## config.mk

```make
export PLATFORM = asap7
export DESIGN_NAME = imm_ext_stage
export DESIGN_NICKNAME = d
export VERILOG_FILES = /design/src/rtl/imm_ext_stage.sv
export SDC_FILE = /design/constraint.sdc
export NUM_CORES = 1
export LEC_CHECK = 0
export BUFFER_PORTS_ARGS = -buffer_cell BUFx2_ASAP7_75t_R
export CORE_MARGIN = 1.5
export CORE_UTILIZATION = 46
export CORNER = BC
export DETAILED_ROUTE_END_ITERATION = 16
export HOLD_SLACK_MARGIN = 12.0
export MAX_ROUTING_LAYER = M5
export PLACE_DENSITY_LB_ADDON = 0.15
export SYNTH_ARGS = -nofsm -noshare
export SYNTH_HDL_FRONTEND = slang
export SYNTH_SLANG_ARGS = --single-unit
```

## constraint.sdc

```tcl
# times in ps, capacitances in fF
create_clock -name clk -period 160 [get_ports clk]
set_clock_uncertainty 10 [all_clocks]
set_input_delay 0 -clock clk [delete_from_list [all_inputs] [get_ports clk]]
set_output_delay 0 -clock clk [all_outputs]
set_load 0.5 [all_outputs]
```

## src/rtl/imm_ext_stage.sv

```systemverilog
// Decode-stage immediate extender and ID/EX register; 1-cycle latency, full throughput.
// Stalls upstream while the held output is not consumed; flush kills held and incoming work.
module imm_ext_stage #(
  parameter int CNT_W = 8
) (
  input  logic             clk,
  input  logic             reset_n,
  input  logic             in_valid,
  output logic             in_ready,
  input  logic [31:0]      instr,
  input  logic [1:0]       iControl,
  input  logic             flush,
  output logic             out_valid,
  input  logic             out_ready,
  output logic [31:0]      out_instr,
  output logic [31:0]      out_imm,
  output logic             out_use_imm,
  output logic             illegal,
  output logic [CNT_W-1:0] illegal_cnt
);

  localparam logic [1:0] IC_NONE = 2'b00;
  localparam logic [1:0] IC_SEXT = 2'b01;
  localparam logic [1:0] IC_ZEXT = 2'b10;
  localparam logic [1:0] IC_BAD  = 2'b11;

  logic        accept;
  logic        load;
  logic        bad_acc;
  logic [31:0] imm_nxt;
  logic        use_nxt;

  assign in_ready = !flush && (!out_valid || out_ready);
  assign accept   = in_valid && in_ready;
  assign load     = accept && (iControl != IC_BAD);
  assign bad_acc  = accept && (iControl == IC_BAD);

  always_comb begin
    imm_nxt = 32'h0;
    use_nxt = 1'b0;
    case (iControl)
      IC_SEXT: begin
        imm_nxt = {{16{instr[15]}}, instr[15:0]};
        use_nxt = 1'b1;
      end
      IC_ZEXT: begin
        imm_nxt = {16'h0, instr[15:0]};
        use_nxt = 1'b1;
      end
      IC_NONE: begin
        imm_nxt = 32'h0;
        use_nxt = 1'b0;
      end
      default: begin
        imm_nxt = 32'h0;
        use_nxt = 1'b0;
      end
    endcase
  end

  // An unsupported accept drains the slot just like a consume does.
  always_ff @(posedge clk or negedge reset_n) begin
    if (!reset_n) begin
      out_valid <= 1'b0;
    end else if (flush) begin
      out_valid <= 1'b0;
    end else if (load) begin
      out_valid <= 1'b1;
    end else if (bad_acc || out_ready) begin
      out_valid <= 1'b0;
    end
  end

  always_ff @(posedge clk or negedge reset_n) begin
    if (!reset_n) begin
      out_instr   <= 32'h0;
      out_imm     <= 32'h0;
      out_use_imm <= 1'b0;
    end else if (load) begin
      out_instr   <= instr;
      out_imm     <= imm_nxt;
      out_use_imm <= use_nxt;
    end
  end

  always_ff @(posedge clk or negedge reset_n) begin
    if (!reset_n) begin
      illegal     <= 1'b0;
      illegal_cnt <= '0;
    end else begin
      illegal <= bad_acc;
      if (bad_acc && (illegal_cnt != {CNT_W{1'b1}})) begin
        illegal_cnt <= illegal_cnt + 1'b1;
      end
    end
  end

endmodule

```

==> out/metrics.cfg, run 1 <==
[logic_synthesis]
yosysSeqAreaShare_pct = 56.44
synth_area_leader_cell = DFFASRHQNx1
yosysUniqueCellTypes = 24
synthTopCellsByArea = DFFASRHQNx1 (56%), AO21x1 (11%), AND2x2 (6.9%)
ys_ff_latch = 60
synth.avg_cell_area_um2 = 0.1424
syn-cell-area_um2 = 40.30
syn_inst = 283
ys_warn_count = 1
synth_top_area_share_pct = 56.44

[die]
initial_utilization_pct = 46.99
die-area_um2 = 152.7
die_w_um = 12.36
top_level_ports = 115
rows = 34
dieHeight_um = 12.36
fp.coreArea_um2 = 85.76

[sta]
tightest_slew_ps = 49.05
slew_viol_final = 0
rsz0062_at_grt = true
min_period_over_period_pct = 110.8
timing.fmax_ghz = 5.642
fin_crit_ps = 177.2
setup_violations = 59
fin_ws_ps = -17.25
hold_violations = 0
setup_tns_ps = -816.6
max-slew-margin-rel_pct = 84.67

[cts]
root_buffer = BUFx2
cts.path.max_buffers = 2
clock_latency_ps = 45
htree_levels = 3
cts_tree = built
clock_sinks = 60
clkSlewWorstSetupHoldPaths_ps = 23
cts-buffers-inserted = 9

[route]
vias_per_cell = 5.477
wl_m4_um = 149
ant_nets = 0
wl_m3_um = 661
drtIter0Drc = 53
m2_length_um = 390
drcViolationCount = 0
first_pass_iters = 4
route.detailed.wl_per_inst_um = 1.740
routed_wl_um = 1274
num_vias = 4009

[cells_and_area]
mostFrequentLayoutCells = BUFx2 (315), INVx1 (63), DFFASRHQNx1 (60), TIEHIx1 (60), AO21x1 (49)
syn_to_final_growth_pct = 73.63
final_common_cell = BUFx2
drive_gt1_share_pct = 62.50
final_util_pct = 81.59
stdcell_count = 732
diodes = 0
nNetsFinal = 698
regArea_um2 = 22.74
n_fill_cell = 370
finalInstanceArea_um2 = 69.97
multiInputGateArea_um2 = 12.83

[global_routing]
grt_pass1_vias = 3501
overflow = 0
grt_first_pass_wirelength_um = 1627
grt_usage_pct = 10.85
grt_start_max_net_pins = 27

[pwr]
p_total_w = 0.001742
ir_worst_vdd_mv = 6.805
power.leakage_nw = 36.14
powerDensity_nw_per_um2 = 24900

[outcome]
status = finished, violations left
violations = setup timing

[placement]
place.port_buffers = 114
place_area_um2 = 52.78
finalWeightedCongestion = 0.5780
dp.cells = 515
dpl.hpwl_um = 693.4

[setup_path]
startpoint_type = flop
critPathRequiredTime_ps = 190
criticalPathCategory = reg -> reg
crit_fanout = 12
critPathCaptureType = flop
arrival_ps = 207

[min_path]
hold_path.class = in -> async

[job]
drv_cap = 0

[state kept, by name (all words and copies together), names as in the netlist]
register and flops:
out_valid 1, illegal 1, out_imm 17, illegal_cnt 8
out_use_imm 1, out_instr 32
[metrics by stage]
| step | hold WS (ps) | setup slack [ps] |
|---|---|---|
| CTS | -32.78 | -16.32 |
| finish | 13.08 | -17.25 |
| global placement | -4.876 | -9.497 |
| floorplan | -26.90 | -14.42 |
| detailed placement | -4.266 | -11.82 |
| global route | 13.47 | -20.56 |
[timing repair]
item,4_1_cts,5_1_grt
endpoints found under the setup margin,60,60
endpoints found under the hold margin,120,60
gates cloned,2,6
hold buffers,108,84
resized for setup,10,17
pin swaps,10,5
setup buffers,0,1
[cell usage after synthesis (all sizes together)]
| cell type | count |
|---|---|
| AO21 | 49 |
| OA21 | 20 |
| XOR2 | 1 |
| DFFASRHQN | 60 |
| OR2 | 4 |
| OR5 | 1 |
| OR4 | 6 |
| XNOR2 | 4 |
| NOR2 | 6 |
| NAND2 | 1 |
| OR3 | 4 |
| AND2 | 33 |
| INV | 63 |
| AO32 | 1 |
| BUF | 27 |
| TIEHI | 1 |
| OAI21 | 2 |
[area by class of cell]
| type | instances | area share, % |
|---|---|---|
| Timing Repair Buffer | 332 | 36.20 |
| Sequential cell | 60 | 32.51 |
| Multi-Input combinational cell | 133 | 18.34 |
| Tie cell | 60 | 3.751 |
| Inverter | 63 | 3.938 |
| Tap cell | 68 | 2.834 |
| Clock inverter | 2 | 0.2292 |
| Clock buffer | 14 | 2.209 |
[per-layer routing]
layer / GRT usage (%) / part of all wire (%)
M7: - / 0
M3: 16.52 / 52
M4: 3.291 / 12
M2: 17.20 / 31
M6: - / 0
M5: 3.930 / 5.8
[critical path: stages (launching register included)]
cell         delay (ps)
DFFASRHQNx1          51
NOR2x2               16
OR4x2                40
BUFx6f               20
AND2x2               17
AO21x1               16
[final timing paths]
check                                     from  cells after the start             end  slack (ps)
worst max-delay path                 out_valid                      5   out_instr[23]         -17
worst min-delay path                   reset_n                      7    out_instr[1]          13
worst max register to register       out_valid                      5   out_instr[23]         -17
worst min register to register  illegal_cnt[3]                      2  illegal_cnt[3]          37
max in group asynchronous              reset_n                      7     out_imm[10]         101
min in group clk                      instr[3]                      7    out_instr[3]          15
[cells by family after synthesis]
family	synth area share, %
AND/OR/NAND/NOR	12.55
flip-flops	56.44
other	0.1085
XOR/XNOR	2.026
AO/OA/AOI/OAI	16.57
buffers and inverters	12.30
[power breakdown]
| part | total (W) | switching [W] | internal [W] |
|---|---|---|---|
| registers | 0.000644 | 0.0000397 | 0.000605 |
| logic | 0.000657 | 0.000265 | 0.000392 |
| clock network | 0.000441 | 0.000212 | 0.000229 |
| total | 0.00174 | 0.000516 | 0.00123 |
No activity file was read; power rests on OpenSTA's default activity.
==> run 2, diff against run 1 <==
--- a/constraint.sdc
+++ b/constraint.sdc
@@ -5,2 +5,2 @@
 set_output_delay 0 -clock clk [all_outputs]
-set_load 0.5 [all_outputs]
+set_load 2 [all_outputs]
==> out/metrics.cfg, run 2 (synthesis gave the netlist of run 1 again) <==
[cells_and_area]
final_util_pct = 80.92  ; was 81.59%
syn_to_final_growth_pct = 72.21  ; was 73.63%
finalInstanceArea_um2 = 69.40  ; was 69.97 um^2
diodes = 0  ; unchanged
largest-register = out_instr  ; unchanged
final_common_cell = BUFx2  ; unchanged
drive_gt1_share_pct = 61.87  ; was 62.50%
mostFrequentLayoutCells = BUFx2 (307), INVx1 (63), DFFASRHQNx1 (60), TIEHIx1 (60), AO21x1 (49)  ; was BUFx2 (315), INVx1 (63), DFFASRHQNx1 (60), TIEHIx1 (60), AO21x1 (49)
nNetsFinal = 689  ; was 698
largest_registers = out_instr: 32 flops, out_imm: 17 flops, illegal_cnt: 8 flops  ; unchanged
largest_reg_flops = 32  ; unchanged
stdcell_count = 721  ; was 732

[die]
initial_utilization_pct = 46.99  ; unchanged
die-area_um2 = 152.7  ; unchanged
rows = 34  ; unchanged
fp.coreArea_um2 = 85.76  ; unchanged
die_w_um = 12.36  ; unchanged
top_level_ports = 115  ; unchanged
dieHeight_um = 12.36  ; unchanged

[route]
ant_nets = 0  ; unchanged
wl_m3_um = 655  ; was 661 um
routed_wl_um = 1278  ; was 1274 um
num_vias = 4006  ; was 4009
first_pass_iters = 4  ; unchanged
drtIter0Drc = 101  ; was 53
vias_per_cell = 5.556  ; was 5.477
drcViolationCount = 0  ; unchanged
m2_length_um = 409  ; was 390 um
wl_m4_um = 139  ; was 149 um
route.detailed.wl_per_inst_um = 1.773  ; was 1.740 um

[cts]
root_buffer = BUFx2  ; unchanged
clock_sinks = 60  ; unchanged
cts_tree = built  ; unchanged
clkSlewWorstSetupHoldPaths_ps = 23  ; about the same
htree_levels = 3  ; unchanged
clock_latency_ps = 44  ; was 45 ps
cts-buffers-inserted = 9  ; unchanged
cts.path.max_buffers = 2  ; unchanged

[sta]
timing.fmax_ghz = 5.493  ; was 5.642 GHz
fin_crit_ps = 182.1  ; was 177.2 ps
setup_tns_ps = -1017  ; was -816.6 ps
slew_viol_final = 0  ; unchanged
hold_violations = 0  ; unchanged
min_period_over_period_pct = 113.8  ; was 110.8%
fin_ws_ps = -22.06  ; was -17.25 ps
max-slew-margin-rel_pct = 79.53  ; was 84.67%
tightest_slew_ps = 65.50  ; was 49.05 ps
rsz0062_at_grt = true  ; unchanged
timing.hold.ws_ps = 13.16  ; was 13.08 ps
setup_violations = 60  ; was 59

[outcome]
status = finished, violations left  ; unchanged
violations = setup timing  ; unchanged

[setup_path]
cpMaxStageDelayCell = DFFASRHQNx1  ; unchanged
critPathRequiredTime_ps = 181  ; was 190 ps
arrival_ps = 204  ; was 207 ps
criticalPathCategory = reg -> reg  ; unchanged
cp_num_buf_inv = 0  ; was 1
slowest_delay_ps = 51  ; about the same
cp_cell_sequence = NOR2x2, OR4x2, OR4x1, XNOR2x2  ; was NOR2x2, OR4x2, BUFx6f, AND2x2, AO21x1
startpoint_type = flop  ; unchanged
cpLargestDelayFamily = simple AND/OR/NAND/NOR gates  ; unchanged
critPathCaptureType = flop  ; unchanged
crit_fanout = 7  ; was 12

[global_routing]
overflow = 0  ; unchanged
grt_first_pass_wirelength_um = 1724  ; was 1627 um
grt_pass1_vias = 3504  ; was 3501
grt_usage_pct = 11.69  ; was 10.85%
grt_start_max_net_pins = 29  ; was 27

[pwr]
ir_worst_vdd_mv = 7.314  ; was 6.805 mV
power.leakage_nw = 36.35  ; was 36.14 nW
powerDensity_nw_per_um2 = 26110  ; was 24900 nW/um^2

[placement]
dp.cells = 514  ; was 515
place.port_buffers = 114  ; unchanged
finalWeightedCongestion = 0.5641  ; was 0.5780
dpl.hpwl_um = 685.3  ; was 693.4 um
place_area_um2 = 52.81  ; was 52.78 um^2

[job]
drv_cap = 0  ; unchanged

[min_path]
hold_path.class = in -> async  ; unchanged

run 2: cell count changes in the layout (fill, tap and decap cells not counted), sizes merged:
cell  delta
BUF      -8
NOR2     -1
INV      -2
run 2: report_power, final:
group	leakage [nW]	internal, W	switching (W)
Sequential	6.90	0.000605	0.0000410
Combinational	28.2	0.000397	0.000335
Clock	1.27	0.000236	0.000198
Total	36.3	0.00124	0.000574
run 2: metrics by stage:
step | worst slack, ps | power [W]
global route | -25.12 | 0.001866
finish | -22.06 | 0.001812
global placement | -15.43 | 0.001251
detailed placement | -18.40 | 0.001256
floorplan | -14.43 | 0.001041
CTS | -17.65 | 0.001756
run 2: metal layers:
layer / vias up / global-route usage, % / part of all wire (%)
M6: 0 / - / 0
M5: 0 / 3.604 / 5.8
M2: 2107 / 19.32 / 32
M7: - / - / 0
M3: 302 / 18.17 / 51
M4: 73 / 2.817 / 11
M1: 1524 / - / -
run 2: layout make-up:
| type | count | area [um^2] |
|---|---|---|
| timing repair buffer | 324 | 24.65 |
| sequential | 60 | 22.74 |
| fill | 397 | 16.36 |
| multi-input combinational | 132 | 13.03 |
| inverter | 63 | 2.756 |
| tie | 60 | 2.624 |
| tap | 68 | 1.983 |
| clock buffer | 14 | 1.604 |
run 2: final timing paths:
check / start / cells past startpoint / slack (ps) / endpoint
max in group asynchronous: reset_n / 7 / 97 / out_instr[30]
min in group clk: instr[21] / 7 / 14 / out_instr[21]
setup / recovery: out_valid / 4 / -22 / illegal_cnt[2]
setup reg to reg: out_valid / 4 / -22 / illegal_cnt[2]
hold / removal: reset_n / 7 / 13 / out_instr[21]
hold reg to reg: out_imm[30] / 2 / 37 / out_imm[30]
run 2: repair_timing:
action	in CTS	in global routing
hold buffers	110	74
resized for setup	22	3
cloned	6	0
pin swaps	6	4
endpoints found under the setup margin	59	60
endpoints found under the hold margin	120	53
setup buffers	2	1
run 2: worst reg2reg max path, delay by kind of cell, from the launching register on:
family / cells / stage delay, ps
flip-flops: 1 / 51
XOR/XNOR: 1 / 22
AND/OR/NAND/NOR: 3 / 87
==> run 3, diff against run 2 <==
Settings changed: PLACE_DENSITY from default to 0.9, PLACE_DENSITY_LB_ADDON 0.15 to default.
==> out/metrics.cfg, run 3 (synthesis gave the netlist of run 1 again) <==
[cells_and_area]
largest-register = out_instr  ; unchanged
drive_gt1_share_pct = 61.44  ; was 61.87%
diodes = 0  ; unchanged
largest_reg_flops = 32  ; unchanged
mostFrequentLayoutCells = BUFx2 (308), INVx1 (63), DFFASRHQNx1 (60), TIEHIx1 (60), AO21x1 (49)  ; was BUFx2 (307), INVx1 (63), DFFASRHQNx1 (60), TIEHIx1 (60), AO21x1 (49)
stdcell_count = 719  ; was 721
largest_registers = out_instr: 32 flops, out_imm: 17 flops, illegal_cnt: 8 flops  ; unchanged
nNetsFinal = 686  ; was 689
syn_to_final_growth_pct = 69.79  ; was 72.21%
final_common_cell = BUFx2  ; unchanged

[job]
drv_cap = 0  ; unchanged

[placement]
dp.cells = 516  ; was 514
dp_slack_ps = -11.25  ; was -18.40 ps
dpl.hpwl_um = 728  ; was 685.3 um
finalWeightedCongestion = 0.6064  ; was 0.5641
place.port_buffers = 114  ; unchanged

[sta]
min_period_over_period_pct = 110.2  ; was 113.8%
slew_viol_final = 0  ; unchanged
tightest_slew_ps = 58.55  ; was 65.50 ps
timing.hold.ws_ps = 14.98  ; was 13.16 ps
timing.fmax_ghz = 5.670  ; was 5.493 GHz
fin_ws_ps = -16.36  ; was -22.06 ps
hold_violations = 0  ; unchanged
fin_crit_ps = 176.4  ; was 182.1 ps
rsz0062_at_grt = true  ; unchanged
max-slew-margin-rel_pct = 81.70  ; was 79.53%
setup_violations = 59  ; was 60

[cts]
cts.path.max_buffers = 2  ; unchanged
root_buffer = BUFx2  ; unchanged
htree_levels = 3  ; unchanged
clkSlewWorstSetupHoldPaths_ps = 23  ; about the same
clock_sinks = 60  ; unchanged
clock_latency_ps = 44  ; about the same
cts-buffers-inserted = 9  ; unchanged
cts_tree = built  ; unchanged

[outcome]
violations = setup timing  ; unchanged
status = finished, violations left  ; unchanged

[setup_path]
criticalPathCategory = reg -> reg  ; unchanged
critPathRequiredTime_ps = 190  ; was 181 ps
r2r-end = out_instr[24]  ; was illegal_cnt[2]
arrival_ps = 206  ; was 204 ps
regToRegSetupSlack_ps = -16  ; was -22 ps
rr_startpoint = out_valid  ; unchanged
crit_fanout = 10  ; was 7
rr_worst_depth = 5  ; was 4
critPathCaptureType = flop  ; unchanged
startpoint_type = flop  ; unchanged

[pwr]
p_total_w = 0.001747  ; was 0.001812 W
power.leakage_nw = 35.00  ; was 36.35 nW
ir_worst_vdd_mv = 7.218  ; was 7.314 mV
powerDensity_nw_per_um2 = 25530  ; was 26110 nW/um^2

[route]
vias_per_cell = 5.668  ; was 5.556
ant_nets = 0  ; unchanged
num_vias = 4075  ; was 4006
routed_wl_um = 1333  ; was 1278 um
drtIter0Drc = 73  ; was 101
first_pass_iters = 4  ; unchanged
drcViolationCount = 0  ; unchanged
route.detailed.wl_per_inst_um = 1.854  ; was 1.773 um

[die]
dieHeight_um = 12.36  ; unchanged
die_w_um = 12.36  ; unchanged
die-area_um2 = 152.7  ; unchanged
initial_utilization_pct = 46.99  ; unchanged
fp.coreArea_um2 = 85.76  ; unchanged
rows = 34  ; unchanged
top_level_ports = 115  ; unchanged

[min_path]
hold_path.class = in -> async  ; unchanged

[global_routing]
grt_start_max_net_pins = 26  ; was 29
grt_usage_pct = 11.98  ; was 11.69%
grt_pass1_vias = 3620  ; was 3504
overflow = 0  ; unchanged
grt_first_pass_wirelength_um = 1790  ; was 1724 um

## run 3: cell count changes in the layout (fill, tap and decap cells not counted)
| cell | before | now |
|---|---|---|
| BUFx12 | 3 | 0 |
| BUFx3 | 16 | 14 |
| BUFx6f | 11 | 9 |
| OR4x1 | 4 | 5 |
| BUFx8 | 1 | 3 |
| BUFx2 | 307 | 308 |
| AND2x4 | 7 | 1 |
| BUFx4f | 0 | 1 |
| AND2x2 | 26 | 32 |
| NOR2x1 | 3 | 4 |
| OR4x2 | 2 | 1 |
| INVx3 | 0 | 1 |
| NOR2x2 | 3 | 2 |
## run 3: worst max-delay path by stage
stage | startpoint | to | cells after the start | slack, ps
2_1_floorplan | out_valid | illegal_cnt[2] | 5 | -14
3_3_place_gp | out_valid | illegal_cnt[6] | 5 | -9
3_5_place_dp | out_valid | illegal_cnt[6] | 5 | -11
4_1_cts | out_valid | out_use_imm | 5 | -14
5_1_grt | out_valid | out_instr[24] | 5 | -20
6_report | out_valid | out_instr[24] | 5 | -16
## run 3: worst max-delay path: stages (launching register included)
cell and delay [ps]:
DFFASRHQNx1 51, NOR2x2 13, OR4x2 42, BUFx6f 21, AND2x2 16, AO21x1 17
## run 3: final cells by class
| class | instances | area (um^2) |
|---|---|---|
| timing repair buffer | 321 | 24.30 |
| sequential | 60 | 22.74 |
| fill | 353 | 17.34 |
| multi-input combinational | 132 | 12.61 |
| inverter | 63 | 2.756 |
| tie | 60 | 2.624 |
| tap | 68 | 1.983 |
| clock buffer | 14 | 1.327 |
| clock inverter | 1 | 0.07290 |
## run 3: per-stage QoR
step | util, % | area (um^2) | setup TNS [ps]
final | 79.79 | 68.42 | -730.5
after global routing | 79.79 | 68.42 | -884.8
after CTS | 72.56 | 62.23 | -622.9
after floorplan | - | 42.95 | -391.2
after global placement | 61.65 | 52.87 | -298.2
after detailed placement | 61.65 | 52.87 | -410.5
## run 3: repair_timing
action,4_1_cts,5_1_grt
setup buffers,0,1
resized for setup,3,13
endpoints found under the setup margin,59,60
hold endpoints to repair,120,56
hold buffers,108,76
pin swaps,3,4
cloned,0,3
## run 3: metal layers
| metal | GRT usage (%) | routed length (um) | part of all wire (%) | vias up |
|---|---|---|---|---|
| M6 | - | 0 | 0 | 0 |
| M3 | 19.64 | 703 | 53 | 330 |
| M2 | 17.96 | 397 | 30 | 2143 |
| M7 | - | 0 | 0 | - |
| M4 | 3.660 | 153 | 11 | 82 |
| M1 | - | - | - | 1520 |
| M5 | 3.577 | 78 | 5.9 | 0 |
## run 3: power breakdown
part           internal, W  switching (W)
Combinational     0.000386       0.000339
Clock             0.000177       0.000198
Sequential        0.000605      0.0000408
